`src/rtl/seq_pkg.sv`:
```
// rtl/seq_pkg.sv - shared state encoding, instruction field layout and ALU funct codes
package seq_pkg;

  typedef enum logic [1:0] {
    S_IDLE   = 2'd0,
    S_DECODE = 2'd1,
    S_EXEC   = 2'd2
  } state_t;

  // Bit positions of the R-type fields inside the 32-bit instruction word
  localparam int RS_LSB    = 21;
  localparam int RT_LSB    = 16;
  localparam int RD_LSB    = 11;
  localparam int SHAMT_LSB = 6;
  localparam int FUNCT_LSB = 0;

  // Function codes understood by the ALU
  localparam logic [5:0] FUNCT_SLL = 6'h00;
  localparam logic [5:0] FUNCT_SRL = 6'h02;
  localparam logic [5:0] FUNCT_ADD = 6'h20;
  localparam logic [5:0] FUNCT_SUB = 6'h22;
  localparam logic [5:0] FUNCT_AND = 6'h24;
  localparam logic [5:0] FUNCT_OR  = 6'h25;
  localparam logic [5:0] FUNCT_XOR = 6'h26;
  localparam logic [5:0] FUNCT_SLT = 6'h2A;

  // Decoded R-type fields; the opcode is never stored
  typedef struct packed {
    logic [4:0] rs;
    logic [4:0] rt;
    logic [4:0] rd;
    logic [4:0] shamt;
    logic [5:0] funct;
  } instr_t;

  function automatic instr_t decode_instr(input logic [25:0] w);
    instr_t f;
    f.rs    = w[RS_LSB+:5];
    f.rt    = w[RT_LSB+:5];
    f.rd    = w[RD_LSB+:5];
    f.shamt = w[SHAMT_LSB+:5];
    f.funct = w[FUNCT_LSB+:6];
    return f;
  endfunction

endpackage

```
`src/rtl/instr_fifo.sv`:
```
// rtl/instr_fifo.sv - synchronous FIFO holding decoded instructions
module instr_fifo #(
  parameter int DEPTH = 4,
  parameter int W     = 26
) (
  input  logic                       clk,
  input  logic                       reset,
  input  logic                       push,
  input  logic [W-1:0]               wdata,
  input  logic                       pop,
  output logic [W-1:0]               rdata,
  output logic                       full,
  output logic                       empty,
  output logic [$clog2(DEPTH):0]     count
);

  localparam int AW = $clog2(DEPTH);

  logic [W-1:0]  mem [DEPTH];
  logic [AW-1:0] wr_ptr;
  logic [AW-1:0] rd_ptr;
  logic          do_push;
  logic          do_pop;

  // A full FIFO refuses a push even when the same cycle pops
  assign full    = (count == (AW+1)'(DEPTH));
  assign empty   = (count == '0);
  assign do_push = push & ~full;
  assign do_pop  = pop & ~empty;
  assign rdata   = mem[rd_ptr];

  // Storage array write; no reset needed since count gates every read
  always_ff @(posedge clk) begin
    if (do_push) mem[wr_ptr] <= wdata;
  end

  // Pointer and occupancy bookkeeping; pointers wrap naturally at DEPTH
  always_ff @(posedge clk) begin
    if (reset) begin
      wr_ptr <= '0;
      rd_ptr <= '0;
      count  <= '0;
    end else begin
      if (do_push) wr_ptr <= wr_ptr + 1'b1;
      if (do_pop)  rd_ptr <= rd_ptr + 1'b1;
      case ({do_push, do_pop})
        2'b10:   count <= count + 1'b1;
        2'b01:   count <= count - 1'b1;
        default: count <= count;
      endcase
    end
  end

endmodule

```
`src/rtl/alu_instr_sequencer.sv`:
```
// rtl/alu_instr_sequencer.sv - sequences regbank reads, ALU op and writeback per R-type instruction
module alu_instr_sequencer
  import seq_pkg::*;
#(
  parameter int FIFO_DEPTH = 4,
  parameter int DATA_W     = 32,
  parameter int RADDR_W    = 5
) (
  input  logic               clk,
  input  logic               reset,
  input  logic               in_valid,
  input  logic [31:0]        in_instr,
  output logic               in_ready,
  output logic [RADDR_W-1:0] rf_rs,
  output logic [RADDR_W-1:0] rf_rt,
  output logic [RADDR_W-1:0] rf_rd,
  output logic               rf_we,
  output logic [4:0]         alu_shamt,
  output logic [5:0]         alu_funct,
  input  logic [DATA_W-1:0]  alu_result,
  output logic               res_valid,
  output logic [DATA_W-1:0]  res_data,
  output logic [RADDR_W-1:0] res_rd,
  output logic               busy
);

  state_t   state;
  instr_t   cur;
  instr_t   fifo_rdata;
  logic     fifo_full;
  logic     fifo_empty;
  logic     fifo_pop;
  logic     unused_opcode;
  logic [$clog2(FIFO_DEPTH):0] unused_fifo_count;

  // Opcode bits are deliberately ignored: every word is treated as R-type
  assign unused_opcode = ^in_instr[31:26];

  // Pop exactly when the FSM latches a new instruction
  assign fifo_pop = (state == S_IDLE || state == S_EXEC) && !fifo_empty;

  instr_fifo #(
    .DEPTH (FIFO_DEPTH),
    .W     ($bits(instr_t))
  ) u_fifo (
    .clk   (clk),
    .reset (reset),
    .push  (in_valid),
    .wdata (decode_instr(in_instr[25:0])),
    .pop   (fifo_pop),
    .rdata (fifo_rdata),
    .full  (fifo_full),
    .empty (fifo_empty),
    .count (unused_fifo_count)
  );

  assign in_ready  = ~fifo_full;
  assign busy      = (state != S_IDLE) || !fifo_empty;
  assign rf_rs     = RADDR_W'(cur.rs);
  assign rf_rt     = RADDR_W'(cur.rt);
  assign rf_rd     = RADDR_W'(cur.rd);
  assign alu_shamt = cur.shamt;
  assign alu_funct = cur.funct;
  // Write strobe comes straight from state; reset suppresses the in-flight write
  assign rf_we     = (state == S_EXEC) && !reset;

  // Main sequencer: IDLE -> DECODE -> EXEC, chaining EXEC -> DECODE when work is queued
  always_ff @(posedge clk) begin
    if (reset) begin
      state     <= S_IDLE;
      cur       <= '0;
      res_valid <= 1'b0;
      res_data  <= '0;
      res_rd    <= '0;
    end else begin
      res_valid <= 1'b0;
      case (state)
        S_IDLE: begin
          if (!fifo_empty) begin
            cur   <= fifo_rdata;
            state <= S_DECODE;
          end
        end
        S_DECODE: begin
          state <= S_EXEC;
        end
        S_EXEC: begin
          res_valid <= 1'b1;
          res_data  <= alu_result;
          res_rd    <= RADDR_W'(cur.rd);
          if (!fifo_empty) begin
            cur   <= fifo_rdata;
            state <= S_DECODE;
          end else begin
            state <= S_IDLE;
          end
        end
        default: state <= S_IDLE;
      endcase
    end
  end

endmodule

```
`config.mk`:
```
export PLATFORM = ihp-sg13g2
export DESIGN_NAME = alu_instr_sequencer
export DESIGN_NICKNAME = d
export VERILOG_FILES = /design/src/rtl/seq_pkg.sv /design/src/rtl/instr_fifo.sv /design/src/rtl/alu_instr_sequencer.sv
export SDC_FILE = /design/constraint.sdc
export NUM_CORES = 1
export LEC_CHECK = 0
export BUFFER_PORTS_ARGS = -buffer_cell sg13g2_buf_4
export CORE_MARGIN = 18
export CORE_UTILIZATION = 55
export CTS_CLUSTER_DIAMETER = 30
export DETAILED_ROUTE_END_ITERATION = 7
export MAX_ROUTING_LAYER = Metal4
export PLACE_DENSITY_LB_ADDON = 0.15
export SLEW_MARGIN = 20
export SYNTH_ARGS = -nofsm -noshare
export SYNTH_HDL_FRONTEND = slang
export SYNTH_SLANG_ARGS = --single-unit
```
`constraint.sdc`:
```
create_clock -name clk -period 1.5 [get_ports clk]
set_clock_uncertainty 0.15 [all_clocks]
set_input_delay 0 -clock clk [delete_from_list [all_inputs] [get_ports clk]]
set_output_delay 0 -clock clk [all_outputs]
set_load 0.01 [all_outputs]
```
==> run summary, run 1 <==
The flow ran to the end, but the final reports show violations. The checks that failed: fanout limit. The number of buffers on the longest clock path is 3. The netlist uses 29 different library cells. The number of cells on the worst reg-to-reg path is 6. At the pin with the least slew margin, the transition time is 0.2561 ns.

The number of max-cap violations came out at 0. TritonCTS built the clock tree. Of the cells placed in the final design, the portion with a size suffix greater than 1 is 20.84%. Among all flip-flop cells after synthesis, the most frequent one is sg13g2_dfrbpq_1.

The achievable frequency is 700.7 MHz. The pin count of the biggest net entering global routing is 17. The synthesis-to-layout area growth is 38.84%. The total number of vias came out at 5,384. The per-instance average area after synthesis came out at 25.60 um^2. Synthesis produced 561 cells.

The standard cell area after detailed placement came out at 17,080 um^2. The die width is 197.6 um. The worst ir drop on vdd is 21,690 uV. The synthesized flop and latch total came out at 177. The final standard cell count with taps included and fillers excluded came out at 1,022. The cell type with the highest aggregate area in the netlist is sg13g2_dfrbpq_1. The Metal4 capacity usage during global routing came out at 0%.

The Metal3 demand-to-capacity share in global routing is 14.72%. The TritonCTS buffer count is 49. The maximum net fanout on the critical path came out at 5.

Yosys attributes the largest share of cell area to sg13g2_dfrbpq_1, sg13g2_mux2_1, sg13g2_mux4_1. The required arrival time at the worst endpoint is 1.60 ns. The count of boundary I/O pins came out at 134. At the later pin of the worst-skew pair, clock insertion delay measures 0.37 ns. After layout, the worst path uses 95.14% of the clock period. The cell depth of the worst min-delay path is 4. The portion of synthesized cell area occupied by the leading cell type is 60.39%. The final instance area came out at 19,940 um^2. The sum of routed wire segments on Metal2 came out at 14,840 um.

Setup slack on the worst reg-to-reg path comes out at 0.07 ns. Once detail routing completed, the nets flagged for antenna violations numbered 0. The number of placement rows came out at 42. Clock-pin slew was measured on the worst setup and hold paths at 0.03 ns. The routed length on Metal3 is 12,170 um.

The routability congestion estimate is 0.6094. The core outline area came out at 25,600 um^2. The die covers 39,040 um^2. The accumulated negative setup slack is 0 ns. The commonest cells after synthesis are sg13g2_dfrbpq_1, sg13g2_mux2_1, sg13g2_nand2_1. The worst pin sits at a relative slew slack of 89.79%. The Metal2 capacity usage during global routing is 24.30%.

The number of clock sinks seen by CTS came out at 177. The power per cell area is 792.8 nW/um^2. The number of violations reported at the end of detailed-routing iteration 0 is 263. The post-layout utilization of the core came out at 77.86%. The category of the worst setup path launch point is a flip-flop. The clock period minus final worst setup slack came out at 1.427 ns. After detailed routing, the average wire length per cell comes to 26.67 um.

The synthesized area is 14,360 um^2. The number of max-fanout violations in the final report is 1. The mean number of vias per cell came out at 5.268. The area occupied by multi-input gates came out at 4772 um^2. The leakage dissipation came out at 548.8 nW. The final setup violation count came out at 0. The tightest min-delay check is of the in2reg type. The endpoint identified for the worst register-to-register timing path is res_data[2]. Setup repair after global routing left no endpoint under its margin.

The design received a total of 0 well taps at floorplan. In the global route stage, overall resource usage came out at 13.16%. The initial antenna violation count is 0.

Summed over all nets, wire length on Metal4 after detailed routing comes to 244 um. The number of max-slew violations in the final report came out at 0. The post-detailed-route DRC marker count is 0. The total placed cells including tap cells came out at 878. The final layout contains routed wiring with a total length of 27,260 um.

The final-report hold violation count came out at 0. The via count of the first global-routing pass is 5,911. In this run the most used layer during global routing was Metal2. The clock root buffer master is sg13g2_buf_8.

The count of inserted antenna diode cells is 0. The number of optimization iterations in the first detailed-route pass came out at 4. The worst register-to-register path begins at state[1]. The layout net count came out at 1,076. The worst setup path is captured at a flip-flop. The initial core utilization came out at 56.08%. At the worst endpoint, the arrival time is 1.53 ns. The sequential cells in the finished layout cover a total of 8675 um^2. The number of fill cells is 897. The first global-routing pass estimated 42,540 um of wire.

The number of buffers added on ports is 127. The total grt overflow came out at 0. The detailed placer's ending HPWL is 18,640 um. The path with the worst hold slack has its endpoint at res_data[7].

The register area share after synthesis came out at 60.39%. The critical path in this run is classified as reg2reg. The startpoint of the tightest hold check path is alu_result[7]. The die span in y came out at 197.6 um.

The H-tree depth came out at 5. The Yosys warning count came out at 1. Among all cell types in the netlist, the one instantiated most often is sg13g2_dfrbpq_1.
-- cell type report --
cell class                      count  area share (%)
Clock buffer                       49           7.545
Clock inverter                     15          0.4095
Inverter                            5          0.1638
Multi-Input combinational cell    337           23.94
Sequential cell                   177           43.51
Tie cell                          177           6.443
Timing Repair Buffer              262           17.99
-- report_power, final --
group / internal, mW / switching [mW]
clock: 3.19 / 1.53
sequential: 7.91 / 0.438
combinational: 1.74 / 0.984
-- cell families (layout without fill, tap and decap cells) --
group	Yosys count	in the layout	synth area share [%]
compound gates	71	71	5.206
xor+xnor	5	5	0.5054
buf+inv	46	331	6.381
flops	177	177	60.39
mux	130	130	20.13
other cells	1	177	0.05054
simple gates	131	131	7.341
-- per-stage QoR --
stage	total power [mW]	hold WS, ns	worst slack (ns)
after floorplan	10.17	-0.04424	0.3108
after global placement	10.88	0.02168	0.1745
after detailed placement	10.98	0.02598	0.1329
after CTS	15.84	0.01008	0.01481
after global routing	16.35	0.009223	0.0006557
final	15.81	0.03005	0.07295
-- worst max path at each step --
stage,from,to
floorplan,u_fifo.count[0],u_fifo.mem[3][10]
global route,state[0],res_data[17]
global placement,u_fifo.count[2],rf_rt[4]
detailed placement,u_fifo.count[1],u_fifo.mem[3][16]
CTS,state[1],res_data[23]
finish,state[1],res_data[2]
-- registers in the layout, summed over array words and instances (netlist names) --
| signal | count |
|---|---|
| res_rd | 5 |
| rf_rs | 5 |
| u_fifo.mem | 104 |
| alu_shamt | 5 |
| u_fifo.wr_ptr | 2 |
| u_fifo.count | 3 |
| alu_funct | 6 |
| rf_rt | 5 |
| rf_rd | 5 |
| u_fifo.rd_ptr | 2 |
| res_data | 32 |
| res_valid | 1 |
| state | 2 |
-- layout by cell type (no fill, tap or decap), types with 26 or more instances in the layout --
cell and instances:
sg13g2_a21o_1 27, sg13g2_buf_4 129, sg13g2_dfrbpq_1 175, sg13g2_dlygate4sd3_1 74
sg13g2_nand2_1 76, sg13g2_mux2_1 97, sg13g2_buf_1 40, sg13g2_and2_1 26
sg13g2_mux4_1 26, sg13g2_a21oi_1 42, sg13g2_buf_8 36, sg13g2_tiehi 177
-- timing repair --
| item | in CTS | in global routing |
|---|---|---|
| endpoints found under the setup margin | 0 | 37 |
| resized for setup | 0 | 6 |
| setup buffers | 0 | 6 |
| endpoints found under the hold margin | 148 | 0 |
| hold buffers | 74 | 0 |
-- routing by layer --
layer | share of wire (%) | vias up
Metal1 | - | 2866
Metal2 | 54 | 2464
Metal3 | 45 | 54
Metal4 | 0.90 | 0
Metal5 | 0 | -
-- worst max-delay path: stages (launching register included) --
cell                  delay, ns
sg13g2_dfrbpq_1            0.21
sg13g2_nor2b_2             0.17
sg13g2_buf_2               0.12
sg13g2_buf_1               0.13
sg13g2_nand2_1             0.08
sg13g2_a21oi_1             0.07
sg13g2_dlygate4sd3_1       0.38
Power figures use the tool's default switching activity.
==> run 2: changes to the inputs <==
SYNTH_HIERARCHICAL = 1   (was unset)
==> run 2 against run 1 <==
  * Critical path type is now in2reg
  * The run still ends with fanout limit unresolved
  * Combinational power shrank 32%
  * Highest routed layer unchanged
  * Routed wire length grew 6.5%
  * Register-to-register slack hardly changed
  * Synthesized area up 6.3%
  * Critical endpoint is now res_data[18]
==> run summary, run 2 <==
The flow ran to the end, but the final reports show violations. The final reports fail on fanout limit. sg13g2_dfrbpq_1 takes more of the synthesized area than any other cell. The flip-flop count of the largest register after layout is 104 (unchanged). The worst hold path begins at in_instr[11].

The synthesized area is 15,270 um^2 (+6.3%). The number of buffers added on ports came to 127 (unchanged). The post-detailed-route DRC marker count came to 0 (unchanged). The worst ir drop on vdd came out at 5728 uV (-74%). By startpoint and endpoint, the worst setup path is classified as in2reg. The actual slew at the worst max-slew pin is 0.2944 ns (+0.03827 ns). The routability congestion estimate came out at 0.7231 (+19%). The number of max-cap violations came out at 0 (unchanged). In the layout the commonest cells are sg13g2_dfrbpq_1, sg13g2_tiehi, sg13g2_buf_4. The per-instance average area after synthesis was 25.70 um^2 (+0.41%).

The synthesis-to-layout area growth came out at 38.65%. The total grt overflow is 0 (unchanged). The core outline area is 26,990 um^2 (+5.4%). The final setup violation count is 0 (unchanged). The maximum net fanout on the critical path is 8 (+3). The initial core utilization came out at 56.55% (+0.47 points). CTS placed an instance of sg13g2_buf_8 at the clock tree root. The initial antenna violation count came to 0 (unchanged). The die footprint came to 41,050 um^2 (+5.2%). The layout net count came out at 1,119 (+4.0%). The cell depth of the worst min-delay path came out at 3 (-1).

The count of unique library cells instantiated by Yosys is 29 (unchanged). The maximum cell stage delay along the critical path is 0.38 ns (about the same). The number of buffers on the longest clock path came out at 3 (unchanged).

The number of well taps came out at 0 (unchanged). The via count of the first global-routing pass is 6,395 (+8.2%). The number of placement rows came out at 43 (+2.4%). In this run the worst hold path is classified as in2reg.

The power per cell area came to 700.3 nW/um^2 (-12%). The worst relative slew slack came out at 88.26% (-1.5 points). The count of inserted antenna diode cells was 0 (unchanged). The post-layout utilization of the core is 78.41% (+0.55 points).

Sorting the synthesized cells by area gives the leading types as sg13g2_dfrbpq_1, sg13g2_mux2_1, sg13g2_nor2b_1. The most numerous cell type found on the critical path is sg13g2_dlygate4sd3_1. The required arrival time at the worst endpoint is 1.60 ns (about the same). Yosys instantiated no cell more often than sg13g2_dfrbpq_1. STA classifies the critical path endpoint as a flip-flop. The overall fraction of global-route tracks in use came out at 13.22% (+0.062 points).

The detailed placer's ending HPWL came out at 20,200 um (+8.4%). The mean number of vias per cell is 5.352 (+1.6%). The pin count of the biggest net entering global routing is 17 (unchanged). The die span in y is 202.6 um (+2.5%). The H-tree depth is 5 (unchanged). The TritonCTS buffer count is 49 (unchanged). The portion of synthesized cell area occupied by the leading cell type is 57.44% (-2.9 points). The logic depth of the worst register-to-register path is 5 (-1). The average wire length per cell after detail routing came out at 27.30 um (+2.4%). The register area share after synthesis came out at 57.44% (-2.9 points). The total wirelength of the detailed-routed design came to 29,020 um (+6.5%). The top register by number of flip-flops is u_fifo/mem. The synthesized flop and latch total came out at 179 (+1.1%). The number of optimization iterations in the first detailed-route pass came to 4 (unchanged).

The post-route clock period utilization is 97.54% (+2.4 points). The total number of vias is 5,689 (+5.7%). Setup repair after global routing left no endpoint under its margin. The remaining number of nets flagged by the antenna check after routing is 0 (unchanged). The clock period minus final worst setup slack is 1.463 ns (+0.03599 ns). The routed length on Metal3 came out at 12,880 um (+5.8%).

The capturing point of the worst reg2reg path is res_data[24]. The post-synthesis instance total is 594 (+5.9%). The count of boundary I/O pins is 134 (unchanged).

The number of max-slew violations in the final report came out at 0 (unchanged). The sum of routed wire segments on Metal2 was 15,770 um (+6.3%). The number of fill cells was 922 (+2.8%). The number of clock sinks seen by CTS came out at 179 (+1.1%).

In the synthesized netlist, the cells that appear most often are sg13g2_dfrbpq_1, sg13g2_nor2b_1, sg13g2_mux2_1. The accumulated negative setup slack was 0 ns (unchanged). On the critical path, the stage with the largest delay is an instance of sg13g2_dlygate4sd3_1.

Traced cell by cell, the critical path runs through dlygate4sd3_1 -> buf_4 -> buf_1 -> nor2b_1 -> dlygate4sd3_1 -> mux2_1 -> dlygate4sd3_1. The worst reg2reg path startpoint is state[1]. The final standard cell count with taps included and fillers excluded is 1,063 (+4.0%). The leakage dissipation came out at 579.5 nW (+5.6%).

The achievable frequency is 683.5 MHz (-2.5%). The dominant synthesized flop cell is sg13g2_dfrbpq_1. The worst hold path terminates at u_fifo/mem[3][11]. The worst setup slack for register-to-register paths came out at 0.06 ns (about the same). The detailed-routed wire length on Metal4 came out at 370 um (+52%). The clock slew seen by the registers of the worst setup and hold paths came out at 0.03 ns (about the same). The TritonCTS clock tree is built.

The die width came out at 202.6 um (+2.5%). The clock latency at the later pin of the worst-skew pair came out at 0.37 ns (about the same). The fraction of final layout cells sized beyond drive strength 1 is 24.27% (+3.4 points). The first-pass GRT wire length is 45,660 um (+7.3%). The final-report hold violation count is 0 (unchanged). The arrival time of data at the critical path endpoint came out at 1.57 ns (+0.04 ns). The total placed cells including tap cells came out at 927 (+5.6%).

The Yosys warning count came out at 4 (+3). The number of violations reported at the end of detailed-routing iteration 0 came out at 244 (-7.2%). The number of max-fanout violations in the final report is 1 (unchanged). The worst setup path is launched from an input pin.
[run 2: changes by cell type in the layout (fill, tap and decap cells not counted), sizes merged, moves of 14 or more]
| cell | delta |
|---|---|
| a21oi | -38 |
| nor2b | +125 |
| a21o | -27 |
| buf | +14 |
| mux2 | +64 |
| and2 | -25 |
| nand2 | -75 |
[run 2: cell families (layout without fill, tap and decap cells)]
kind of cell	after synthesis	count (layout)	synth area share, %
other cells	2	179	0.09508
buf+inv	49	341	5.051
mux	194	194	27.07
xor+xnor	3	3	0.2852
flops	179	179	57.44
compound gates	10	10	0.5942
simple gates	157	157	9.460
[run 2: worst max-delay path by stage]
| stage | startpoint | endpoint | cells after the start |
|---|---|---|---|
| final | reset | res_data[18] | 7 |
| after global routing | reset | res_data[18] | 7 |
| after CTS | u_fifo/count[2] | u_fifo/mem[2][1] | 6 |
| after detailed placement | u_fifo/count[2] | u_fifo/mem[2][23] | 6 |
| after global placement | u_fifo/count[2] | u_fifo/mem[2][23] | 6 |
| after floorplan | u_fifo/count[1] | u_fifo/count[1] | 10 |
[run 2: report_power, final]
| group | internal [mW] | total, mW | switching, mW |
|---|---|---|---|
| logic | 1.30 | 1.87 | 0.570 |
| clock network | 3.19 | 4.72 | 1.53 |
| registers | 7.85 | 8.23 | 0.379 |
[run 2: metrics by stage]
stage / setup slack [ns] / power [mW] / hold WS (ns) / instance area (um^2)
after global routing: 0.007023 / 15.29 / 0.03578 / 21170
after detailed placement: 0.06856 / 10.01 / 0.05766 / 18370
final: 0.03696 / 14.82 / 0.06267 / 21170
after CTS: 0.02679 / 14.85 / 0.03975 / 21130
after floorplan: 0.01416 / 9.471 / -0.02086 / 16550
after global placement: 0.1260 / 9.898 / 0.05573 / 18370
[run 2: layer usage]
layer	GRT usage (%)	share of wire [%]
Metal3	14.90	44
Metal4	0.08631	1.3
Metal2	24.16	54
Metal5	-	0
[run 2: worst max-delay path, delay by kind of cell]
kind | cells | cell delay (ns)
buffers and inverters | 5 | 1.39
multiplexers | 1 | 0.12
AND/OR/NAND/NOR | 1 | 0.06
[run 2: what timing repair did]
item	4_1_cts	5_1_grt
setup buffers	0	1
hold buffers	73	0
hold endpoints to repair	152	0
resized for setup	0	5
endpoints found under the setup margin	0	23
[run 2: layout make-up]
cell class | count | area, um^2 | area share (%)
sequential | 179 | 8769 | 41.43
multi-input combinational | 364 | 5719 | 27.02
timing repair buffer | 275 | 3783 | 17.87
clock buffer | 49 | 1504 | 7.106
tie | 179 | 1299 | 6.137
clock inverter | 13 | 70.76 | 0.3343
inverter | 4 | 21.77 | 0.1029
==> run 3: changes to the inputs <==
ABC_AREA = 1   (was unset)
CTS_CLUSTER_DIAMETER = unset   (was 30)
PLACE_DENSITY = 0.79   (was unset)
PLACE_DENSITY_LB_ADDON = unset   (was 0.15)
==> run 3 against run 2 <==
  * The run still ends with fanout limit unresolved
  * Routed wire length grew 7.6%
  * Hold slack gained 0.027 ns
  * Power grew 19%
  * Utilization shrank 2.8 points
  * Register-to-register slack gained 0.04 ns
  * Global-route usage grew 0.72 points
  * Maximum frequency grew 0.87%
  * Critical path depth grew 1
  * Synthesized area grew 3.2%
  * First-iteration DRC count grew 15%
  * Via count grew 29%
  * Largest cell class unchanged
  * Largest power group unchanged
==> run summary, run 3 <==
The proportion of power drawn by flip-flops and latches came out at 50.6% (-4.9 points). The fraction of final layout cells sized beyond drive strength 1 is 17.05% (-7.2 points). The final-report hold violation count came to 0 (unchanged).

The standard cell area after detailed placement is 18,660 um^2 (+1.6%). The commonest non-fill, non-tap cell in the layout is sg13g2_nand2_1. The post-synthesis instance total came to 961 (+62%). In the layout the commonest cells are sg13g2_nand2_1, sg13g2_dfrbpq_1, sg13g2_tiehi.

The flow ran to the end, but the final reports show violations. The biggest area contributor in the post-synthesis netlist is sg13g2_dfrbpq_1. The number of placement rows came out at 44 (+2.3%). The critical path goes through dlygate4sd3_1 -> dlygate4sd3_1 -> buf_4 -> inv_2 -> buf_1 -> buf_1 -> nand2_1 -> nor2b_1. The number of clock sinks seen by CTS was 179 (unchanged). The routability congestion estimate is 0.5689 (-21%). The actual slew at the worst max-slew pin is 0.2243 ns (-0.07004 ns). The power per cell area came to 831.6 nW/um^2 (+19%).

The post-detailed-route DRC marker count is 0 (unchanged). The proportion of power drawn by the clock network came out at 26.8% (-5.1 points). The checks that failed: fanout limit. The final setup violation count is 0 (unchanged). The die span in y was 205.2 um (+1.3%). In the post-synthesis netlist, the biggest area contributors are sg13g2_dfrbpq_1, sg13g2_nand2_1, sg13g2_o21ai_1. The arrival time of data at the critical path endpoint came out at 1.54 ns (-0.03 ns). The accumulated negative setup slack came out at 0 ns (unchanged). The number of buffers added for setup after CTS came to 0 (unchanged). The worst relative slew slack is 91.05% (+2.8 points). The worst setup path is of the in2reg kind.

The clock slew seen by the registers of the worst setup and hold paths is 0.03 ns (about the same). The total wirelength of the detailed-routed design came out at 31,230 um (+7.6%). The sequential cell area came out at 8769 um^2 (unchanged). The category of the worst setup path launch point is an input pin. The overall fraction of global-route tracks in use is 13.94% (+0.72 points). The detailed placer's ending HPWL is 21,970 um (+8.8%). The dominant synthesized flop cell is sg13g2_dfrbpq_1. The post-layout utilization of the core came out at 75.63% (-2.8 points). The average wire length per cell after detail routing was 21.82 um (-20%). The layout net count is 1,487 (+33%). The switching power is 4.165 mW (+68%). The final instance area came out at 21,250 um^2 (+0.41%).

The required arrival time at the worst endpoint came to 1.59 ns (about the same). STA classifies the critical path endpoint as a flip-flop. The total power of the final layout is 17.68 mW (+19%).

The area growth from synthesis to layout is 34.95%. The number of buffers added on ports was 127 (unchanged). The maximum cell stage delay along the critical path came out at 0.38 ns (about the same). The number of fill cells is 1,165 (+26%). The via count of the first global-routing pass came out at 7,581 (+19%). The clock latency at the later pin of the worst-skew pair is 0.37 ns (about the same). The number of max-slew violations in the final report is 0 (unchanged). The achievable frequency came out at 689.5 MHz (+0.87%). The clock period minus final worst setup slack is 1.450 ns (-0.01266 ns).

The TritonCTS clock tree is built. The core outline area came out at 28,100 um^2 (+4.1%). The proportion of total power due to net switching is 23.57% (+6.8 points). The die width is 205.2 um (+1.3%). The die footprint is 42,110 um^2 (+2.6%). The detailed-routed wire length on Metal4 came out at 765 um (+110%). The Yosys warning count came to 4 (unchanged). The routed length on Metal3 came out at 13,600 um (+5.6%). The number of buffers on the longest clock path came out at 3 (unchanged). CTS placed an instance of sg13g2_buf_8 at the clock tree root.

The count of boundary I/O pins came to 134 (unchanged). The number of violations reported at the end of detailed-routing iteration 0 came out at 280 (+15%). The mean number of vias per cell came out at 5.109 (-4.5%). The synthesized area came to 15,750 um^2 (+3.2%). The synthesized flop and latch total came out at 179 (unchanged). The initial core utilization is 56.04% (-0.51 points). The combinational group share of total power came out at 22.6% (+10 points). The TritonCTS buffer count was 49 (unchanged). The count of inserted antenna diode cells is 0 (unchanged).

The tightest min-delay check is of the in2reg type. The first-pass GRT wire length is 49,570 um (+8.6%). The count of unique library cells instantiated by Yosys came out at 26 (-10%). The initial antenna violation count is 0 (unchanged).

The flip-flop count of the largest register after layout came to 104 (unchanged). The pin count of the biggest net entering global routing is 17 (unchanged). The sum of routed wire segments on Metal2 came out at 16,870 um (+6.9%). The total number of vias is 7,311 (+29%).

The number of well taps came to 0 (unchanged). The register area share after synthesis was 55.68% (-1.8 points). The worst ir drop on vdd came out at 12,310 uV (+110%). The number of max-fanout violations in the final report is 1 (unchanged). The maximum net fanout on the critical path came to 8 (unchanged).

sg13g2_nand2_1 is the most common cell in the netlist. The largest individual stage delay along the critical path comes from the cell sg13g2_dlygate4sd3_1. The design internal power is 13.51 mW (+9.5%). The portion of synthesized cell area occupied by the leading cell type is 55.68% (-1.8 points). The remaining number of nets flagged by the antenna check after routing came out at 0 (unchanged). The H-tree depth came out at 5 (unchanged).

The top register by number of flip-flops is u_fifo/mem. The post-route clock period utilization came out at 96.69% (-0.84 points). The leakage dissipation came out at 608.5 nW (+5.0%).

The total grt overflow came out at 0 (unchanged). The area occupied by multi-input gates is 5403 um^2 (-5.5%). The number of optimization iterations in the first detailed-route pass is 4 (unchanged). Counting instances in the post-synthesis netlist gives the leading cell types as sg13g2_nand2_1, sg13g2_dfrbpq_1, sg13g2_o21ai_1. The number of max-cap violations came out at 0 (unchanged). The highest layer touched by signal routing is Metal4. The per-instance average area after synthesis came out at 16.39 um^2 (-36%).

Setup repair after global routing left no endpoint under its margin.
## run 3: logic make-up after synthesis
| group | after synthesis | synth area share (%) |
|---|---|---|
| buffers and inverters | 141 | 9.943 |
| AO/OA/AOI/OAI | 185 | 10.99 |
| XOR/XNOR | 2 | 0.1843 |
| other | 2 | 0.09217 |
| AND/OR/NAND/NOR | 452 | 23.11 |
| flip-flops | 179 | 55.68 |
## run 3: per-stage QoR
step,setup slack [ns],instances,hold WS [ns]
6_report,0.04962,1431,0.08995
5_1_grt,0.001732,1431,0.06375
3_3_place_gp,0.1685,1307,0.02415
2_1_floorplan,0.2274,1138,-0.1124
3_5_place_dp,0.1541,1307,0.02667
4_1_cts,0.1276,1431,0.05705
## run 3: worst max-delay path, delay by kind of cell
family | cells | cell delay (ns)
and+or+nand+nor | 2 | 0.17
buffers and inverters | 6 | 1.36
## run 3: final cells by class
class | instances | share of cell area (%)
sequential | 179 | 41.26
clock inverter | 13 | 0.3329
timing repair buffer | 292 | 17.72
inverter | 80 | 2.074
multi-input combinational | 639 | 25.42
tie | 179 | 6.112
clock buffer | 49 | 7.077
## run 3: what timing repair did
| item | CTS | global route |
|---|---|---|
| gates resized for setup | 0 | 1 |
| hold buffers | 62 | 0 |
| hold endpoints to repair | 155 | 0 |
| endpoints found under the setup margin | 0 | 2 |
## run 3: power groups by stage
stage / Sequential (mW) / Combinational, mW / Clock, mW
after floorplan: 8.89 / 2.55 / 0
after global placement: 8.94 / 3.72 / 0
after detailed placement: 8.97 / 3.81 / 0
after CTS: 8.93 / 3.97 / 4.76
after global routing: 9.04 / 4.47 / 4.99
final: 8.94 / 4.00 / 4.74
## run 3: routing by layer
layer   GRT usage, %  up-vias
Metal5             -        -
Metal2         25.96     3250
Metal3         15.32      133
Metal4        0.1268        0
Metal1             -     3928
## run 3: worst paths after layout
check | end | cells after the start | start | slack [ns]
worst max register to register | u_fifo/mem[2][17] | 7 | u_fifo/count[1] | 0.10
worst max-delay path | res_data[13] | 8 | reset | 0.05
worst min register to register | state[1] | 1 | state[1] | 0.13
worst min-delay path | res_data[16] | 4 | alu_result[16] | 0.09
